### config.mk
export PLATFORM = ihp-sg13g2
export DESIGN_NAME = axi_write_req_gen
export DESIGN_NICKNAME = d
export VERILOG_FILES = /design/src/rtl/axi_write_req_gen.sv
export SDC_FILE = /design/constraint.sdc
export NUM_CORES = 1
export LEC_CHECK = 0
export ABC_AREA = 1
export BUFFER_PORTS_ARGS = -buffer_cell sg13g2_buf_2
export CAP_MARGIN = 20
export CORE_UTILIZATION = 55
export CTS_CLUSTER_SIZE = 8
export DETAILED_ROUTE_END_ITERATION = 8
export GPL_ROUTABILITY_DRIVEN = 0
export PLACE_DENSITY = 0.94
export SYNTH_ARGS = -nofsm -noshare
export SYNTH_HDL_FRONTEND = slang
export SYNTH_SLANG_ARGS = --single-unit
### constraint.sdc
create_clock -name clk -period 3.95 [get_ports clk]
set_input_delay 0.5925 -clock clk [delete_from_list [all_inputs] [get_ports clk]]
set_output_delay 0.5925 -clock clk [all_outputs]
set_load 0.1 [all_outputs]
### src/rtl/axi_write_req_gen.sv
// AXI write-request sequencer: takes one burst command and drives the AW, W and B
// handshakes, then pulses done with the response status.
// Optional feature macro: AW_W_OVERLAP_EN lets W beats run alongside the AW phase.
module axi_write_req_gen #(
  parameter int unsigned AW = 32,
  parameter int unsigned DW = 64
) (
  input  logic            clk,
  input  logic            resetn,
  input  logic            start,
  input  logic [AW-1:0]   cfg_addr,
  input  logic [7:0]      cfg_len,
  input  logic [2:0]      cfg_size,
  input  logic [1:0]      cfg_burst,
  input  logic [DW-1:0]   cfg_seed,
  output logic [AW-1:0]   awaddr,
  output logic [7:0]      awlen,
  output logic [2:0]      awsize,
  output logic [1:0]      awburst,
  output logic            awvalid,
  input  logic            awready,
  output logic [DW-1:0]   wdata,
  output logic [DW/8-1:0] wstrb,
  output logic            wlast,
  output logic            wvalid,
  input  logic            wready,
  input  logic            bvalid,
  input  logic [1:0]      bresp,
  output logic            bready,
  output logic            busy,
  output logic            done,
  output logic            err
);

  localparam int unsigned SW          = DW / 8;
  localparam int unsigned MaxSizeInt  = $clog2(SW);
  localparam logic [2:0]  MaxSize     = 3'(MaxSizeInt);

  typedef enum logic [1:0] {StIdle, StAw, StW, StB} state_e;

  state_e          state_q, state_d;
  logic [7:0]      beat_q, beat_d;
  logic [AW-1:0]   addr_q, addr_d;
  logic [7:0]      len_q, len_d;
  logic [2:0]      size_q, size_d;
  logic [1:0]      burst_q, burst_d;
  logic [DW-1:0]   seed_q, seed_d;
  logic            done_q, done_d;
  logic            err_q, err_d;
  logic            aw_done_q, aw_done_d;
  logic            w_done_q, w_done_d;

  logic aw_hs, w_hs, b_hs, accept;
  logic unused_bresp0;

  assign aw_hs         = awvalid & awready;
  assign w_hs          = wvalid & wready;
  assign b_hs          = bvalid & bready;
  assign accept        = (state_q == StIdle) & start;
  // Only the error bit of the response matters here.
  assign unused_bresp0 = bresp[0];

  // State and datapath registers
  always_ff @(posedge clk or negedge resetn) begin
    if (!resetn) begin
      state_q   <= StIdle;
      beat_q    <= '0;
      addr_q    <= '0;
      len_q     <= '0;
      size_q    <= '0;
      burst_q   <= '0;
      seed_q    <= '0;
      done_q    <= 1'b0;
      err_q     <= 1'b0;
      aw_done_q <= 1'b0;
      w_done_q  <= 1'b0;
    end else begin
      state_q   <= state_d;
      beat_q    <= beat_d;
      addr_q    <= addr_d;
      len_q     <= len_d;
      size_q    <= size_d;
      burst_q   <= burst_d;
      seed_q    <= seed_d;
      done_q    <= done_d;
      err_q     <= err_d;
      aw_done_q <= aw_done_d;
      w_done_q  <= w_done_d;
    end
  end

  // Next-state logic
  always_comb begin
    state_d = state_q;
    unique case (state_q)
      StIdle: if (start) state_d = StAw;
`ifdef AW_W_OVERLAP_EN
      // Both channels may finish in the same cycle; B waits for whichever is later.
      StAw: if ((aw_done_q | aw_hs) & (w_done_q | (w_hs & wlast))) state_d = StB;
`else
      StAw: if (aw_hs) state_d = StW;
`endif
      StW:    if (w_hs & wlast) state_d = StB;
      StB:    if (b_hs) state_d = StIdle;
      default: state_d = StIdle;
    endcase
  end

  // Command latch, beat counter, completion flags and response status
  always_comb begin
    addr_d    = addr_q;
    len_d     = len_q;
    size_d    = size_q;
    burst_d   = burst_q;
    seed_d    = seed_q;
    beat_d    = beat_q;
    aw_done_d = aw_done_q;
    w_done_d  = w_done_q;
    done_d    = b_hs;
    err_d     = b_hs ? bresp[1] : err_q;
    if (accept) begin
      addr_d    = cfg_addr;
      len_d     = cfg_len;
      size_d    = (cfg_size > MaxSize) ? MaxSize : cfg_size;
      burst_d   = cfg_burst;
      seed_d    = cfg_seed;
      beat_d    = '0;
      aw_done_d = 1'b0;
      w_done_d  = 1'b0;
    end else begin
      // Wraps to 0 after beat 255, but wvalid is already low by then.
      if (w_hs) beat_d = beat_q + 8'd1;
      if (aw_hs) aw_done_d = 1'b1;
      if (w_hs & wlast) w_done_d = 1'b1;
    end
  end

  // Channel outputs decoded from state
  always_comb begin
    awvalid = 1'b0;
    wvalid  = 1'b0;
    bready  = 1'b0;
    unique case (state_q)
`ifdef AW_W_OVERLAP_EN
      StAw: begin
        awvalid = ~aw_done_q;
        wvalid  = ~w_done_q;
      end
`else
      StAw: awvalid = 1'b1;
`endif
      StW:  wvalid = 1'b1;
      StB:  bready = 1'b1;
      default: ;
    endcase
    busy  = (state_q != StIdle);
    wlast = wvalid & (beat_q == len_q);
    wdata = wvalid ? (seed_q + DW'(beat_q)) : '0;
    for (int unsigned i = 0; i < SW; i++) begin
      wstrb[i] = wvalid & (i < (32'd1 << size_q));
    end
  end

  assign awaddr  = addr_q;
  assign awlen   = len_q;
  assign awsize  = size_q;
  assign awburst = burst_q;
  assign done    = done_q;
  assign err     = err_q;

endmodule

==> metrics list, run 1 <==
- The flow ran to the end, but the final reports show violations.
* Violations in the final reports: fanout limit
- After synthesis, the mean cell area works out to 16.75 um^2.
- Worst IR drop on VDD: around 6900 uV
- Transition at the pin with the smallest max-transition slack: around 0.27 ns
- RSZ-0062 raised after global routing: false
* Core Rows: 37
- For this design the total switching power over the nets is 3.161 mW.
* Post-route minimum period: 3.689 ns
- The biggest area contributor in the post-synthesis netlist is sg13g2_dfrbpq_1.
- Counting flops and latches in the post-synthesis netlist gives 120.
- Setup violations remaining at the end of the flow were counted as 0.
* Wire length on Metal3: 11720 um
- After detailed routing, the average wire length per cell comes to 27.54 um.
* Type of destination of the critical path: primary output
- Worst reg2reg path depth: 11
- Total number of H-tree levels: 5
- Once detailed placement completed, the half-perimeter wirelength came to 21030 um.
- The routed design has roughly 27000 um of wire.
* Metal4 routed wirelength: just over 700 um
- Counting along the longest clock path gives a buffer depth of 3.
* Die height: 177.7 um
* Overall global routing resource usage: 11.47%
- Among all flip-flop cells after synthesis, the most frequent one is sg13g2_dfrbpq_1.
* Final Max Slew Viols: 0
* Detailed-route via count: about 5700
- Wl on Metal2: 14940 um
* Sum Neg Setup Slack: 0 ns
- In this run the count of I/O pins placed on the die edge is 241.
* Post-synthesis instance area: 11210 um^2
- Syn. warnings: 1
- Area share of the largest cell type after synthesis: 52.46%
* Overall overflow remaining after global route: 0
- Fill cell total of the finished layout: around 800
- Derived from the worst setup path, the maximum achievable clock frequency is 0.2711 GHz.
- Flop pwr share: 35.6%
- Vias in the first global route: between 5000 and 6000
* Worst slew margin: 89.04%
* Worst clock skew on the final layout: ~0.0073 ns
* Die Wd: approximately 180 um
- Sequential fraction of the synthesis area: 52.46%
* Residual antenna-violating net count after detailed routing: 0
- Worst R2R Start: state_q[1]
- For the worst setup path, the data required time is roughly 3.4 ns.
- Net switching is 41.40% of the power.
- Max-fanout violation count: 1
- Footprint of the multi-input gates: around 4600 um^2
- Clock slew at the register clock pins of the worst setup and hold paths: approximately 0.02 ns
- Dividing total power by cell area gives a power density of 505.1 nW/um^2.
- Maximum number of pins on one net before global-route repair: 17
- The design received a total of 0 well taps at floorplan.
* Cell count after synthesis: about 670
- Critical R2R Capture: beat_q[7]
- The first routing iteration left 388 violations.
* Number of hold-repair buffers added at the cts stage: 0
* Mapped Nets: 786
- Top cells by instance count after synthesis: sg13g2_dfrbpq_1, sg13g2_mux2_1, sg13g2_nor2_1
- Die Footprint: 31590 um^2
* Number of buffers inserted during clock tree synthesis: 49
* Count of maximum capacitance violations: 0
* Seq. cell area: 5879 um^2
* TritonCTS clock tree: done
* Area growth from synthesis to layout: 34.89%
- Along the worst hold path, the cell count comes to 1.
- The most common cell in the synthesized netlist is sg13g2_dfrbpq_1.
- Worst-case hold slack: 0.3124 ns
- The worst hold path belongs to the class register to register.
- Launch point of the worst hold path: awaddr[24]
* Port Buf Inserts: 238
* Antenna Diode Count: 0
- Library cells used by synthesis: 32
- At the end of the flow, the number of nets in the layout was 1105.
- Cell internal power was estimated by the tool at roughly 4.5 mW.
* Number of antenna violations at the first check in global routing: 0
- Worst-skew pair later-pin latency: roughly 0.36 ns
* Type of the setup path with the least slack: register to primary output
* Combinational cell fraction of total power: a little over two fifths
- Worst setup SP type: register
* Core area: 19870 um^2
- Initial core utilization: 56.39%
* Remaining routing DRC violations: 0
* Top post-synthesis cells by area: sg13g2_dfrbpq_1, sg13g2_mux2_1, sg13g2_nor3_1
- The final hold violation count was 0.
- Cells with a size suffix above 1 make up 32.09% of the layout.
* Buffer type at the clock tree root: sg13g2_buf_8
* DRT Pass-1 Iters: 4
* Reg2Reg Setup Slack: 2.14 ns
- The first global-routing pass estimated 41030 um of wire.
* Crit path max fanout: 7
* Worst min-delay path endpoint: awaddr[24]
* Leakage power summed over all cells: 430.9 nW
* Arrival time of the worst setup path: between 3 and 4 ns
- Using the TritonRoute via totals, the vias-per-cell ratio works out to 5.753.
- In this run, the clock network consumes 22.0% of the power.
- Of the available clock period, the critical path in the final layout requires 93.40%.
* Number of sinks driven by the clock tree: 120
worst max-delay path by stage:
stage | startpoint | to | slack, ns | depth (start not counted)
finish | beat_q[4] | wdata[60] | 0.26 | 25
global route | beat_q[4] | wdata[63] | 0.02 | 25
CTS | beat_q[4] | wdata[63] | 0.008 | 23
detailed placement | beat_q[0] | wdata[63] | 0.25 | 22
global placement | beat_q[0] | wdata[63] | 0.34 | 22
floorplan | beat_q[4] | wdata[58] | 0.32 | 22
worst max-delay path: stages (launching register included):
cell and delay, ns:
sg13g2_dfrbpq_1 0.25, sg13g2_nor2_2 0.07, sg13g2_inv_2 0.04, sg13g2_nand2_2 0.06
sg13g2_nor2_2 0.06, sg13g2_nand3_1 0.09, sg13g2_nand2_2 0.05, sg13g2_nand2_2 0.05
sg13g2_nand2_2 0.04, sg13g2_nand3_1 0.10, sg13g2_nand2_2 0.07, sg13g2_nand4_1 0.12
sg13g2_buf_4 0.13, sg13g2_nor3_2 0.13, sg13g2_nand4_1 0.15, sg13g2_buf_2 0.11
sg13g2_nor3_2 0.09, sg13g2_nand3_1 0.19, sg13g2_nor3_2 0.13, sg13g2_nand3_1 0.11
sg13g2_buf_4 0.12, sg13g2_buf_1 0.08, sg13g2_nor3_2 0.09, sg13g2_nor2_1 0.06
sg13g2_nor3_1 0.09, sg13g2_buf_2 0.25
routing by layer:
layer / vias up / part of all wire [%] / track usage [%]
Metal2: 2639 / 55 / 29.65
Metal3: 135 / 43 / 17.35
Metal4: 0 / 2.6 / 0.1861
Metal5: - / 0 / 0
Metal1: 2944 / - / -
placed cells by master (no fill, tap or decap):
master,synthesis,layout
sg13g2_o21ai_1,44,44
sg13g2_inv_2,2,2
sg13g2_nand4_1,4,4
sg13g2_nor2_2,2,2
sg13g2_and2_1,6,6
sg13g2_nor3_2,6,6
sg13g2_mux2_1,82,82
sg13g2_nor2b_1,13,13
sg13g2_nor2b_2,2,2
sg13g2_nor4_1,2,2
sg13g2_buf_8,1,33
sg13g2_a21oi_1,20,20
sg13g2_tielo,1,1
sg13g2_inv_1,73,81
sg13g2_xor2_1,6,6
sg13g2_buf_4,2,2
sg13g2_buf_2,0,239
sg13g2_nor2_1,82,82
sg13g2_dfrbpq_1,120,120
sg13g2_or2_1,1,1
sg13g2_inv_4,2,2
sg13g2_nand2b_1,1,1
sg13g2_nor4_2,1,1
sg13g2_a21o_1,1,1
sg13g2_a21oi_2,1,1
sg13g2_nor3_1,67,67
sg13g2_nand2b_2,2,2
sg13g2_nand2_1,70,70
sg13g2_nand2_2,11,11
sg13g2_buf_16,0,16
sg13g2_and3_1,3,3
sg13g2_a221oi_1,2,2
sg13g2_buf_1,29,59
sg13g2_nand3_1,10,10
cell families after synthesis:
group                     count (synthesis)  synth area share, %
AOI/OAI and AO/OA                        68                5.683
DFF                                     120                52.46
xor gates and xnor gates                  6               0.7772
and+or+nand+nor                         283                21.52
buffers and inverters                   109                6.218
muxes                                    82                13.28
other                                     1              0.06477
registers in the layout (all words and copies together), names as in the netlist:
register,count
awsize,2
awlen,8
done,1
seed_q,64
awburst,2
err,1
beat_q,8
state_q,2
awaddr,32
area by class of cell:
class	count	area share, %
tie cells	1	0.04801
multi-input cells	439	30.58
repair buffers	300	17.37
flip-flops and latches	120	38.89
clock inverters	8	0.2881
clock buffers	49	9.951
inverters	77	2.869
timing repair:
| item | CTS | global route |
|---|---|---|
| setup buffers | 2 | 8 |
| endpoints found under the setup margin | 9 | 12 |
| pin swaps | 1 | 3 |
| gates resized for setup | 0 | 0 |
per-stage QoR:
step,cell area (um^2),worst slack (ns),power (mW),util [%],std cells
after floorplan,11210,0.3178,5.218,-,669
after global placement,13480,0.3399,5.857,67.83,927
after detailed placement,13480,0.2539,5.932,67.83,927
after CTS,15050,0.008303,7.649,75.73,986
after global routing,15120,0.01687,7.905,76.07,994
final,15120,0.2607,7.636,76.07,994
power groups by stage:
stage	Combinational, mW	Sequential [mW]	Clock [mW]
after detailed placement	3.22	2.72	0
after CTS	3.24	2.72	1.70
final	3.23	2.72	1.68
after floorplan	1.79	3.43	0
after global placement	3.16	2.69	0
after global routing	3.37	2.77	1.76
Power figures use the tool's default switching activity.
==> inputs of run 2 (changes only) <==
--- a/config.mk
+++ b/config.mk
@@ -5,14 +5,13 @@
 export SDC_FILE = /design/constraint.sdc
 export NUM_CORES = 1
 export LEC_CHECK = 0
-export ABC_AREA = 1
 export BUFFER_PORTS_ARGS = -buffer_cell sg13g2_buf_2
 export CAP_MARGIN = 20
-export CORE_UTILIZATION = 55
+export CORE_UTILIZATION = 57
 export CTS_CLUSTER_SIZE = 8
 export DETAILED_ROUTE_END_ITERATION = 8
 export GPL_ROUTABILITY_DRIVEN = 0
-export PLACE_DENSITY = 0.94
+export PLACE_DENSITY = 0.95
 export SYNTH_ARGS = -nofsm -noshare
 export SYNTH_HDL_FRONTEND = slang
 export SYNTH_SLANG_ARGS = --single-unit
==> run 2 against run 1 <==
The flow still finishes with violations (fanout limit). Sequential share of layout area is 2.3 points lower. Via count is 14% higher. Clock-buffer cell count stayed put. First-iteration DRC count is 14% higher. Combinational power is 2% lower. Fmax is 15% higher. Critical path type unchanged. Largest cell class unchanged. Highest routed layer is now Metal5.
==> metrics list, run 2 <==
- Outcome: finished, violations left
- The final reports fail on fanout limit.
* Library cells used by synthesis: 32 (unchanged)
* Detailed-route via count: 6493 (+14%)
- The worst setup path is of the register to primary output kind.
- The worst setup path is launched from a register.
* Highest Clock Rate: 0.3123 GHz (+15%)
- Die Wd: 183.9 um (+3.5%)
- Post-CTS Repair Setup Buffers: 0 (-2)
* FF+latch count, synth: 120 (unchanged)
* Detailed-route wire length per cell: 31.50 um (+14%)
* Residual antenna-violating net count after detailed routing: 0 (unchanged)
- The half-perimeter wire length after detailed placement came to 23140 um (+10%).
- DRT Pass-1 Iters: 5 (+1)
- The number of filler instances in the final layout came to 884 (+11%).
- The slowest stage of the critical path belongs to the cell sg13g2_or4_1.
* Max-fanout violation count: 1 (unchanged)
* Mux contribution to synthesized area: 14.79% (+1.5 points)
- The part of the cycle the worst path needs was 81.07% (-12 points).
* Fraction of layout instances using a drive strength above 1: 28.96% (-3.1 points)
* Count of nets after finishing: 1116 (+1.0%)
* Wire length on Metal3: 12620 um (+7.7%)
- The worst hold path belongs to the class register to register.
- The insertion delay of the later-clocked pin in the worst-skew pair is 0.37 ns (about the same).
* TritonCTS clock tree: done
- The detail-routed via count per cell was 6.461 (+12%).
* XOR/XNOR Fraction of Synth Area: 3.905% (+3.1 points)
* Crit path max fanout: 8 (+1)
* Count of maximum capacitance violations: 0 (unchanged)
* First-pass GRT wire length: 47400 um (+16%)
- Most frequent cells in the layout: sg13g2_buf_2, sg13g2_dfrbpq_1, sg13g2_mux2_1, sg13g2_buf_1, sg13g2_o21ai_1
* Largest register FFs: 64 (unchanged)
- Syn. warnings: 1 (unchanged)
* Overall overflow remaining after global route: 0 (unchanged)
* RSZ-0062 raised after global routing: false
- Inserted tap cell count: 0 (unchanged)
* Maximum number of pins on one net before global-route repair: 17 (unchanged)
- The final hold violation count is 0 (unchanged).
- Total number of H-tree levels: 5 (unchanged)
- Metal4 routed wirelength: 1770 um (+150%)
- The count of buffers inserted at the top-level ports is 238 (unchanged).
* Final Max Slew Viols: 0 (unchanged)
- Worst IR drop on VDD: 4114 uV (-40%)
- The transition time at the pin with the least slew margin is 0.3414 ns (+0.06665 ns).
- Setup crit start: beat_q[0]
- Top post-synthesis cells by area: sg13g2_dfrbpq_1, sg13g2_mux2_1, sg13g2_o21ai_1
* Footprint of the multi-input gates: 5877 um^2 (+27%)
* Area share of the largest cell type after synthesis: 46.52% (-5.9 points)
* Switching share of total power: 41.51% (+0.12 points)
- The number of gates given a new drive strength after cts was 0 (unchanged).
* Seq. cell area: 5879 um^2 (unchanged)
- Combinational family with the most area after synthesis: simple AND/OR/NAND/NOR gates
* Max stage delay on crit path: 0.31 ns (+0.06 ns)
- The critical path buffer and inverter count is 4 (-2).
- Leakage power summed over all cells: 505.9 nW (+17%)
- Most used standard cell by instance count after synthesis: sg13g2_dfrbpq_1
- Mean post-synth cell area: 17.85 um^2 (+6.6%)
- The DRC violation total after the first TritonRoute iteration was 441 (+14%).
- Of all cell types, the one taking the most synthesized area is sg13g2_dfrbpq_1.
* Worst slew margin: 86.39% (-2.7 points)
* Post-route minimum period: 3.202 ns (-0.4871 ns)
* Die Footprint: 33820 um^2 (+7.1%)
- The total clock buffers created by CTS came to 49 (unchanged).
- The cell that appears most often on the critical path is sg13g2_buf_1.
- The portion of total power attributed to the clock network came to 22.2% (+0.2 points).
* Setup-failing EPs final: 0 (unchanged)
- The overall global routing resource usage came to 12.38% (+0.92 points).
* Buffer type at the clock tree root: sg13g2_buf_8
- Arrival time of the worst setup path: 2.61 ns (-0.49 ns)
- Area growth from synthesis to layout: 27.29%
* Number of hold-repair buffers added at the cts stage: 0 (unchanged)
- The die span in y came to 183.9 um (+3.5%).
- The placeable core region was 21870 um^2 (+10%).
- Cell count after synthesis: 708 (+5.8%)
* Kind of cell adding the most delay to the critical path: compound AO/OA/AOI/OAI gates
* Prevailing post-synth register cell: sg13g2_dfrbpq_1
* Complex-gate fraction of the synthesized area: 10.11% (+4.4 points)
- Post-synthesis instance area: 12640 um^2 (+13%)
- Remaining routing DRC violations: 0 (unchanged)
- The worst-case setup slack after placement is 1.297 ns (+1.043 ns).
* Vias in the first global route: 6393 (+11%)
* Number of sinks driven by the clock tree: 120 (unchanged)
- Number of antenna violations at the first check in global routing: 0 (unchanged)
- Clock slew at the register clock pins of the worst setup and hold paths: 0.02 ns (about the same)
* Type of destination of the critical path: primary output
- The post-synthesis net count was 825 (+5.0%).
- The cell-internal power was 4.494 mW (+0.44%).
- Wl on Metal2: 17180 um (+15%)
- The starting utilization of the core area was 57.80% (+1.4 points).
* PD cells: 477.7 nW/um^2 (-5.4%)
- Core Rows: 39 (+5.4%)
* Area share of and/or/nand/nor cells after synthesis: 17.70% (-3.8 points)
- The wire length reported by the detailed router is 31650 um (+16%).
* Sum Neg Setup Slack: 0 ns (unchanged)
- Sequential fraction of the synthesis area: 46.52% (-5.9 points)
* Leading cell type in the layout, fill and taps excluded: sg13g2_buf_2
* Cells traversed along the worst timing path: a21o_1 -> a221oi_1 -> or4_1 -> a21o_1 -> buf_1 -> buf_1 -> buf_1 -> o21ai_1 -> a21oi_1 -> buf_2
- Register bank with the most flops: seed_q
* Launch point of the worst hold path: err
- The proportion of power drawn by combinational gates is 41.0% (-1.3 points).
- Worst setup margin: 0.7478 ns (+0.4871 ns)
* Maximum root-to-sink buffer count: 3 (unchanged)
- The total I/O pin count came to 241 (unchanged).
* Reported net switching power: 3.190 mW (+0.92%)
* Top cells by instance count after synthesis: sg13g2_dfrbpq_1, sg13g2_mux2_1, sg13g2_o21ai_1
- Worst clock skew on the final layout: 0.007486 ns (+0.0001767 ns)
- The number of antenna diodes was 0 (unchanged).
* Worst endpoint required time: 3.36 ns (about the same)
- The worst register-to-register path begins at state_q[1].
- Flop pwr share: 36.8% (+1.2 points)
-- run 2: cell types whose count changed after synthesis, sizes merged, moves of 24 or more --
cell / before / now
nor3: 73 / 9
nand4: 4 / 28
or3: 0 / 31
nor2: 84 / 39
xnor2: 0 / 25
buf: 32 / 68
a21oi: 21 / 58
inv: 77 / 20
nand2: 81 / 38
-- run 2: worst paths after layout --
path                         endpoint  slack, ns  cells after the start
setup / recovery            wdata[57]       0.75                     10
hold / removal                    err       0.32                      1
setup reg to reg            awaddr[2]       2.02                      8
hold reg to reg                   err       0.32                      1
max in group asynchronous  seed_q[56]       2.45                      5
min in group asynchronous    awlen[5]       0.51                      1
-- run 2: per-layer routing --
metal	track usage [%]	vias to the layer above	share of wire, %
Metal1	-	3182	-
Metal2	33.40	3001	54
Metal3	17.32	295	40
Metal4	0.7061	15	5.6
Metal5	0	-	0.24
-- run 2: final cells by class --
class	count	share of cell area [%]
inverters	20	0.6767
tie cells	1	0.04512
repair buffers	308	16.58
flip-flops and latches	120	36.54
clock buffers	49	9.350
multi-input cells	499	36.53
clock inverters	8	0.2707
-- run 2: cells by family after synthesis --
group           count (synthesis)
other cells                     1
simple gates                  228
mux                           103
flops                         120
xor+xnor                       34
compound gates                134
buf+inv                        88
-- run 2: power groups by stage --
stage / clock network [mW] / logic (mW) / registers, mW
after global placement: 0 / 3.06 / 2.79
after detailed placement: 0 / 3.11 / 2.82
after global routing: 1.77 / 3.28 / 2.89
after floorplan: 0 / 1.80 / 3.47
final: 1.71 / 3.15 / 2.83
after CTS: 1.70 / 3.15 / 2.82
-- run 2: per-stage QoR --
step / std cells / util (%) / total power [mW] / area [um^2] / hold WS [ns]
after global placement: 948 / 66.49 / 5.850 / 14540 / 0.3080
after CTS: 1005 / 73.57 / 7.675 / 16090 / 0.3192
after detailed placement: 948 / 66.49 / 5.929 / 14540 / 0.3100
after floorplan: 708 / - / 5.270 / 12640 / 0.2986
final: 1005 / 73.57 / 7.685 / 16090 / 0.3152
after global routing: 1005 / 73.57 / 7.939 / 16090 / 0.3256
==> inputs of run 3 (changes only) <==
--- a/config.mk
+++ b/config.mk
@@ -7,11 +7,11 @@
 export LEC_CHECK = 0
 export BUFFER_PORTS_ARGS = -buffer_cell sg13g2_buf_2
 export CAP_MARGIN = 20
-export CORE_UTILIZATION = 57
+export CORE_UTILIZATION = 48
 export CTS_CLUSTER_SIZE = 8
 export DETAILED_ROUTE_END_ITERATION = 8
 export GPL_ROUTABILITY_DRIVEN = 0
-export PLACE_DENSITY = 0.95
+export PLACE_DENSITY = 0.86
 export SYNTH_ARGS = -nofsm -noshare
 export SYNTH_HDL_FRONTEND = slang
 export SYNTH_SLANG_ARGS = --single-unit
==> constraint.sdc (replaced) <==
create_clock -name clk -period 2.8 [get_ports clk]
set_input_delay 0.42 -clock clk [delete_from_list [all_inputs] [get_ports clk]]
set_output_delay 0.42 -clock clk [all_outputs]
set_load 0.1 [all_outputs]
==> run 3 against run 2 <==
The flow still finishes with violations (fanout limit). Register-to-register slack worse by 0.79 ns. Setup slack lost 0.60 ns. Hold slack got worse by 0.099 ns. Wire length decreased by 4.4%. Sequential power up 40%. Clock-buffer cell count unchanged. Cell count is 0.40% higher. Critical endpoint unchanged. Sequential cell count is the same. Design area grew 1.8%.
==> metrics list, run 3 (synthesized netlist as in run 2, its figures left out) <==
* Switching share of total power: 40.87% (-0.64 points)
- The detail-routed via count per cell was 6.116 (-5.3%).
- Sum Neg Setup Slack: 0 ns (unchanged)
* Number of buffers inserted during clock tree synthesis: 49 (unchanged)
- The startpoint identified for the worst hold timing path is cfg_seed[21].
* Core Rows: 42 (+7.7%)
- The placeable core region was 25680 um^2 (+17%).
- PD cells: 664.5 nW/um^2 (+39%)
* Clock slew at the register clock pins of the worst setup and hold paths: 0.02 ns (about the same)
- Worst R2R Start: state_q[0]
- Counting flops per register, the top entry is seed_q.
- Static timing analysis puts the maximum clock frequency at 0.3770 GHz.
* Count of nets after finishing: 1120 (+0.36%)
- The die area was 38910 um^2 (+15%).
- Internal power of the cells: 6.435 mW (+43%)
- Detailed router's first-iteration violation count: 353 (-20%)
- TritonCTS clock tree: done
* Number of hold-repair buffers added at the cts stage: 0 (unchanged)
- The run finished, with violations left.
- The final core utilization came to 63.78% (-9.8 points).
* Reg2Reg Setup Slack: 1.23 ns (-0.79 ns)
- Initial core utilization: 49.21% (-8.6 points)
- Hold violation count in the final report: 0 (unchanged)
* Overall global routing resource usage: 10.26% (-2.1 points)
- Combinational cell fraction of total power: 41.6% (+0.6 points)
- Final clock period utilization by the worst path: 94.74%
* Final Max Slew Viols: 0 (unchanged)
- Leaving out fill and tap cells, the most frequent cell in the layout is sg13g2_buf_2.
- Most Used Layer, Global Route: Metal2
- Vias in the first global route: 6333 (-0.94%)
- The wire length of the first global-routing pass came to 45640 um (-3.7%).
* Number of primary I/O pins: 241 (unchanged)
- The setup violation total in the final timing report is 0 (unchanged).
- The largest net degree at the start of global routing was 17 (unchanged).
- The half-perimeter wire length after detailed placement is 23640 um (+2.1%).
- The max-cap check violation count came to 0 (unchanged).
- Fraction of layout instances using a drive strength above 1: 29.93% (+0.98 points)
- Number of sinks driven by the clock tree: 120 (unchanged)
- Hold/Removal Path Class: input port to register
- The instance count along the most critical hold path was 3 (+2).
- The count of inserted tapcells was 0 (unchanged).
* Largest register FFs: 64 (unchanged)
- The worst-case reg-to-reg path depth was 8 (unchanged).
- The worst slew slack as a fraction of its limit was 87.48% (+1.1 points).
* Worst IR drop on VDD: 6158 uV (+50%)
- Worst min-delay path endpoint: seed_q[21]
- Type of the setup path with the least slack: register to primary output
* Detailed-route wire length per cell: 29.99 um (-4.8%)
- The overflow left after global routing came to 0 (unchanged).
* Number of antenna violations at the first check in global routing: 0 (unchanged)
- The maximum buffer depth of the clock tree is 3 (unchanged).
* Most frequent cells in the layout: sg13g2_buf_2, sg13g2_dfrbpq_1, sg13g2_mux2_1, sg13g2_buf_1, sg13g2_o21ai_1
- The tree is rooted in a sg13g2_buf_8.
* Crit path max fanout: 8 (unchanged)
- Post-route minimum period: 2.653 ns
- The via count was 6171 (-5.0%).
- DRT Pass-1 Iters: 4 (-1)
- The transition time at the pin with the least slew margin was 0.3140 ns (-0.02735 ns).
- Antenna Diode Count: 0 (unchanged)
- The final reports fail on fanout limit.
- The insertion delay of the later-clocked pin in the worst-skew pair came to 0.37 ns (about the same).
* Detailed-route wire length: 30260 um (-4.4%)
- The H-tree depth reported by CTS is 5 (unchanged).
* Area growth from synthesis to layout: 29.61%
- The total leakage power is 720.0 nW (+42%).
- The sequential cell fraction of total power came to 36.5% (-0.3 points).
- Port Buf Inserts: 238 (unchanged)
- The worst endpoint required time is 2.38 ns (-0.98 ns).
* Type of destination of the critical path: primary output
* Grt Metal2 use: 26.39% (-7.0 points)
- Worst clock skew on the final layout: 0.004220 ns (-0.003266 ns)
- Global-route Metal4 utilization: 0.1710% (-0.54 points)
- Max-fanout violation count: 1 (unchanged)
- STA classifies the critical path startpoint as a register.
- The number of antenna-violating nets in the routed design was 0 (unchanged).
- Metal3 capacity usage during global routing: 15.65% (-1.7 points)
* Portion of total power attributed to the clock network: 21.8% (-0.4 points)
- The switching power total is 4.448 mW (+39%).
- Critical R2R Capture: beat_q[7]
* Remaining routing DRC violations: 0 (unchanged)
- Worst-case hold slack: 0.2160 ns (-0.09920 ns)
* Arrival time of the worst setup path: 2.23 ns (-0.38 ns)
* Die Wd: 197.3 um (+7.3%)
- The die span in y is 197.3 um (+7.3%).
-- run 3: timing repair --
item                       in CTS  in global routing
gates resized for setup         0                  9
setup endpoints to repair       0                 27
setup buffers                   0                  5
-- run 3: layout make-up --
class	instances	area, um^2
Multi-Input combinational cell	499	5886
Tie cell	1	7.258
Sequential cell	120	5880
Clock buffer	49	1504
Timing Repair Buffer	312	2948
Clock inverter	8	43.55
Inverter	20	108.9
Fill cell	1231	9302
-- run 3: worst max-delay path by stage --
stage	start	end	slack [ns]	depth (start not counted)
6_report	beat_q[0]	wdata[57]	0.15	9
5_1_grt	beat_q[0]	wdata[20]	-0.01	9
4_1_cts	beat_q[0]	wdata[57]	0.02	9
3_5_place_dp	beat_q[0]	wdata[57]	0.41	9
3_3_place_gp	beat_q[0]	wdata[58]	0.49	9
2_1_floorplan	awlen[6]	state_q[0]	0.14	6
-- run 3: stage by stage --
step / instance area [um^2] / std cells / setup slack (ns) / total power, mW
after floorplan: 12640 / 708 / 0.1448 / 7.434
after global placement: 14760 / 947 / 0.4871 / 8.387
after detailed placement: 14760 / 947 / 0.4140 / 8.481
after CTS: 16310 / 1004 / 0.01828 / 10.88
after global routing: 16380 / 1009 / -0.01438 / 11.27
final: 16380 / 1009 / 0.1473 / 10.88
-- run 3: layer usage --
metal   vias to the layer above  routed length, um
Metal1                     3191                  -
Metal2                     2810              16340
Metal3                      168              12970
Metal4                        2                946
Metal5                        -                  4
-- run 3: critical path, stage by stage, from the launching register on --
cell and delay [ns]:
sg13g2_dfrbpq_1 0.28, sg13g2_a21o_1 0.17, sg13g2_a221oi_1 0.13, sg13g2_or4_1 0.27, sg13g2_a21o_2 0.21, sg13g2_buf_2 0.15
sg13g2_buf_1 0.16, sg13g2_or3_1 0.17, sg13g2_a21oi_1 0.18, sg13g2_buf_16 0.15
-- run 3: power by group through the flow --
stage / sequential, mW / combinational (mW) / clock, mW
after floorplan: 4.89 / 2.54 / 0
after global placement: 3.94 / 4.45 / 0
after detailed placement: 3.98 / 4.50 / 0
after CTS: 3.97 / 4.52 / 2.39
after global routing: 4.06 / 4.73 / 2.49
final: 3.97 / 4.53 / 2.38
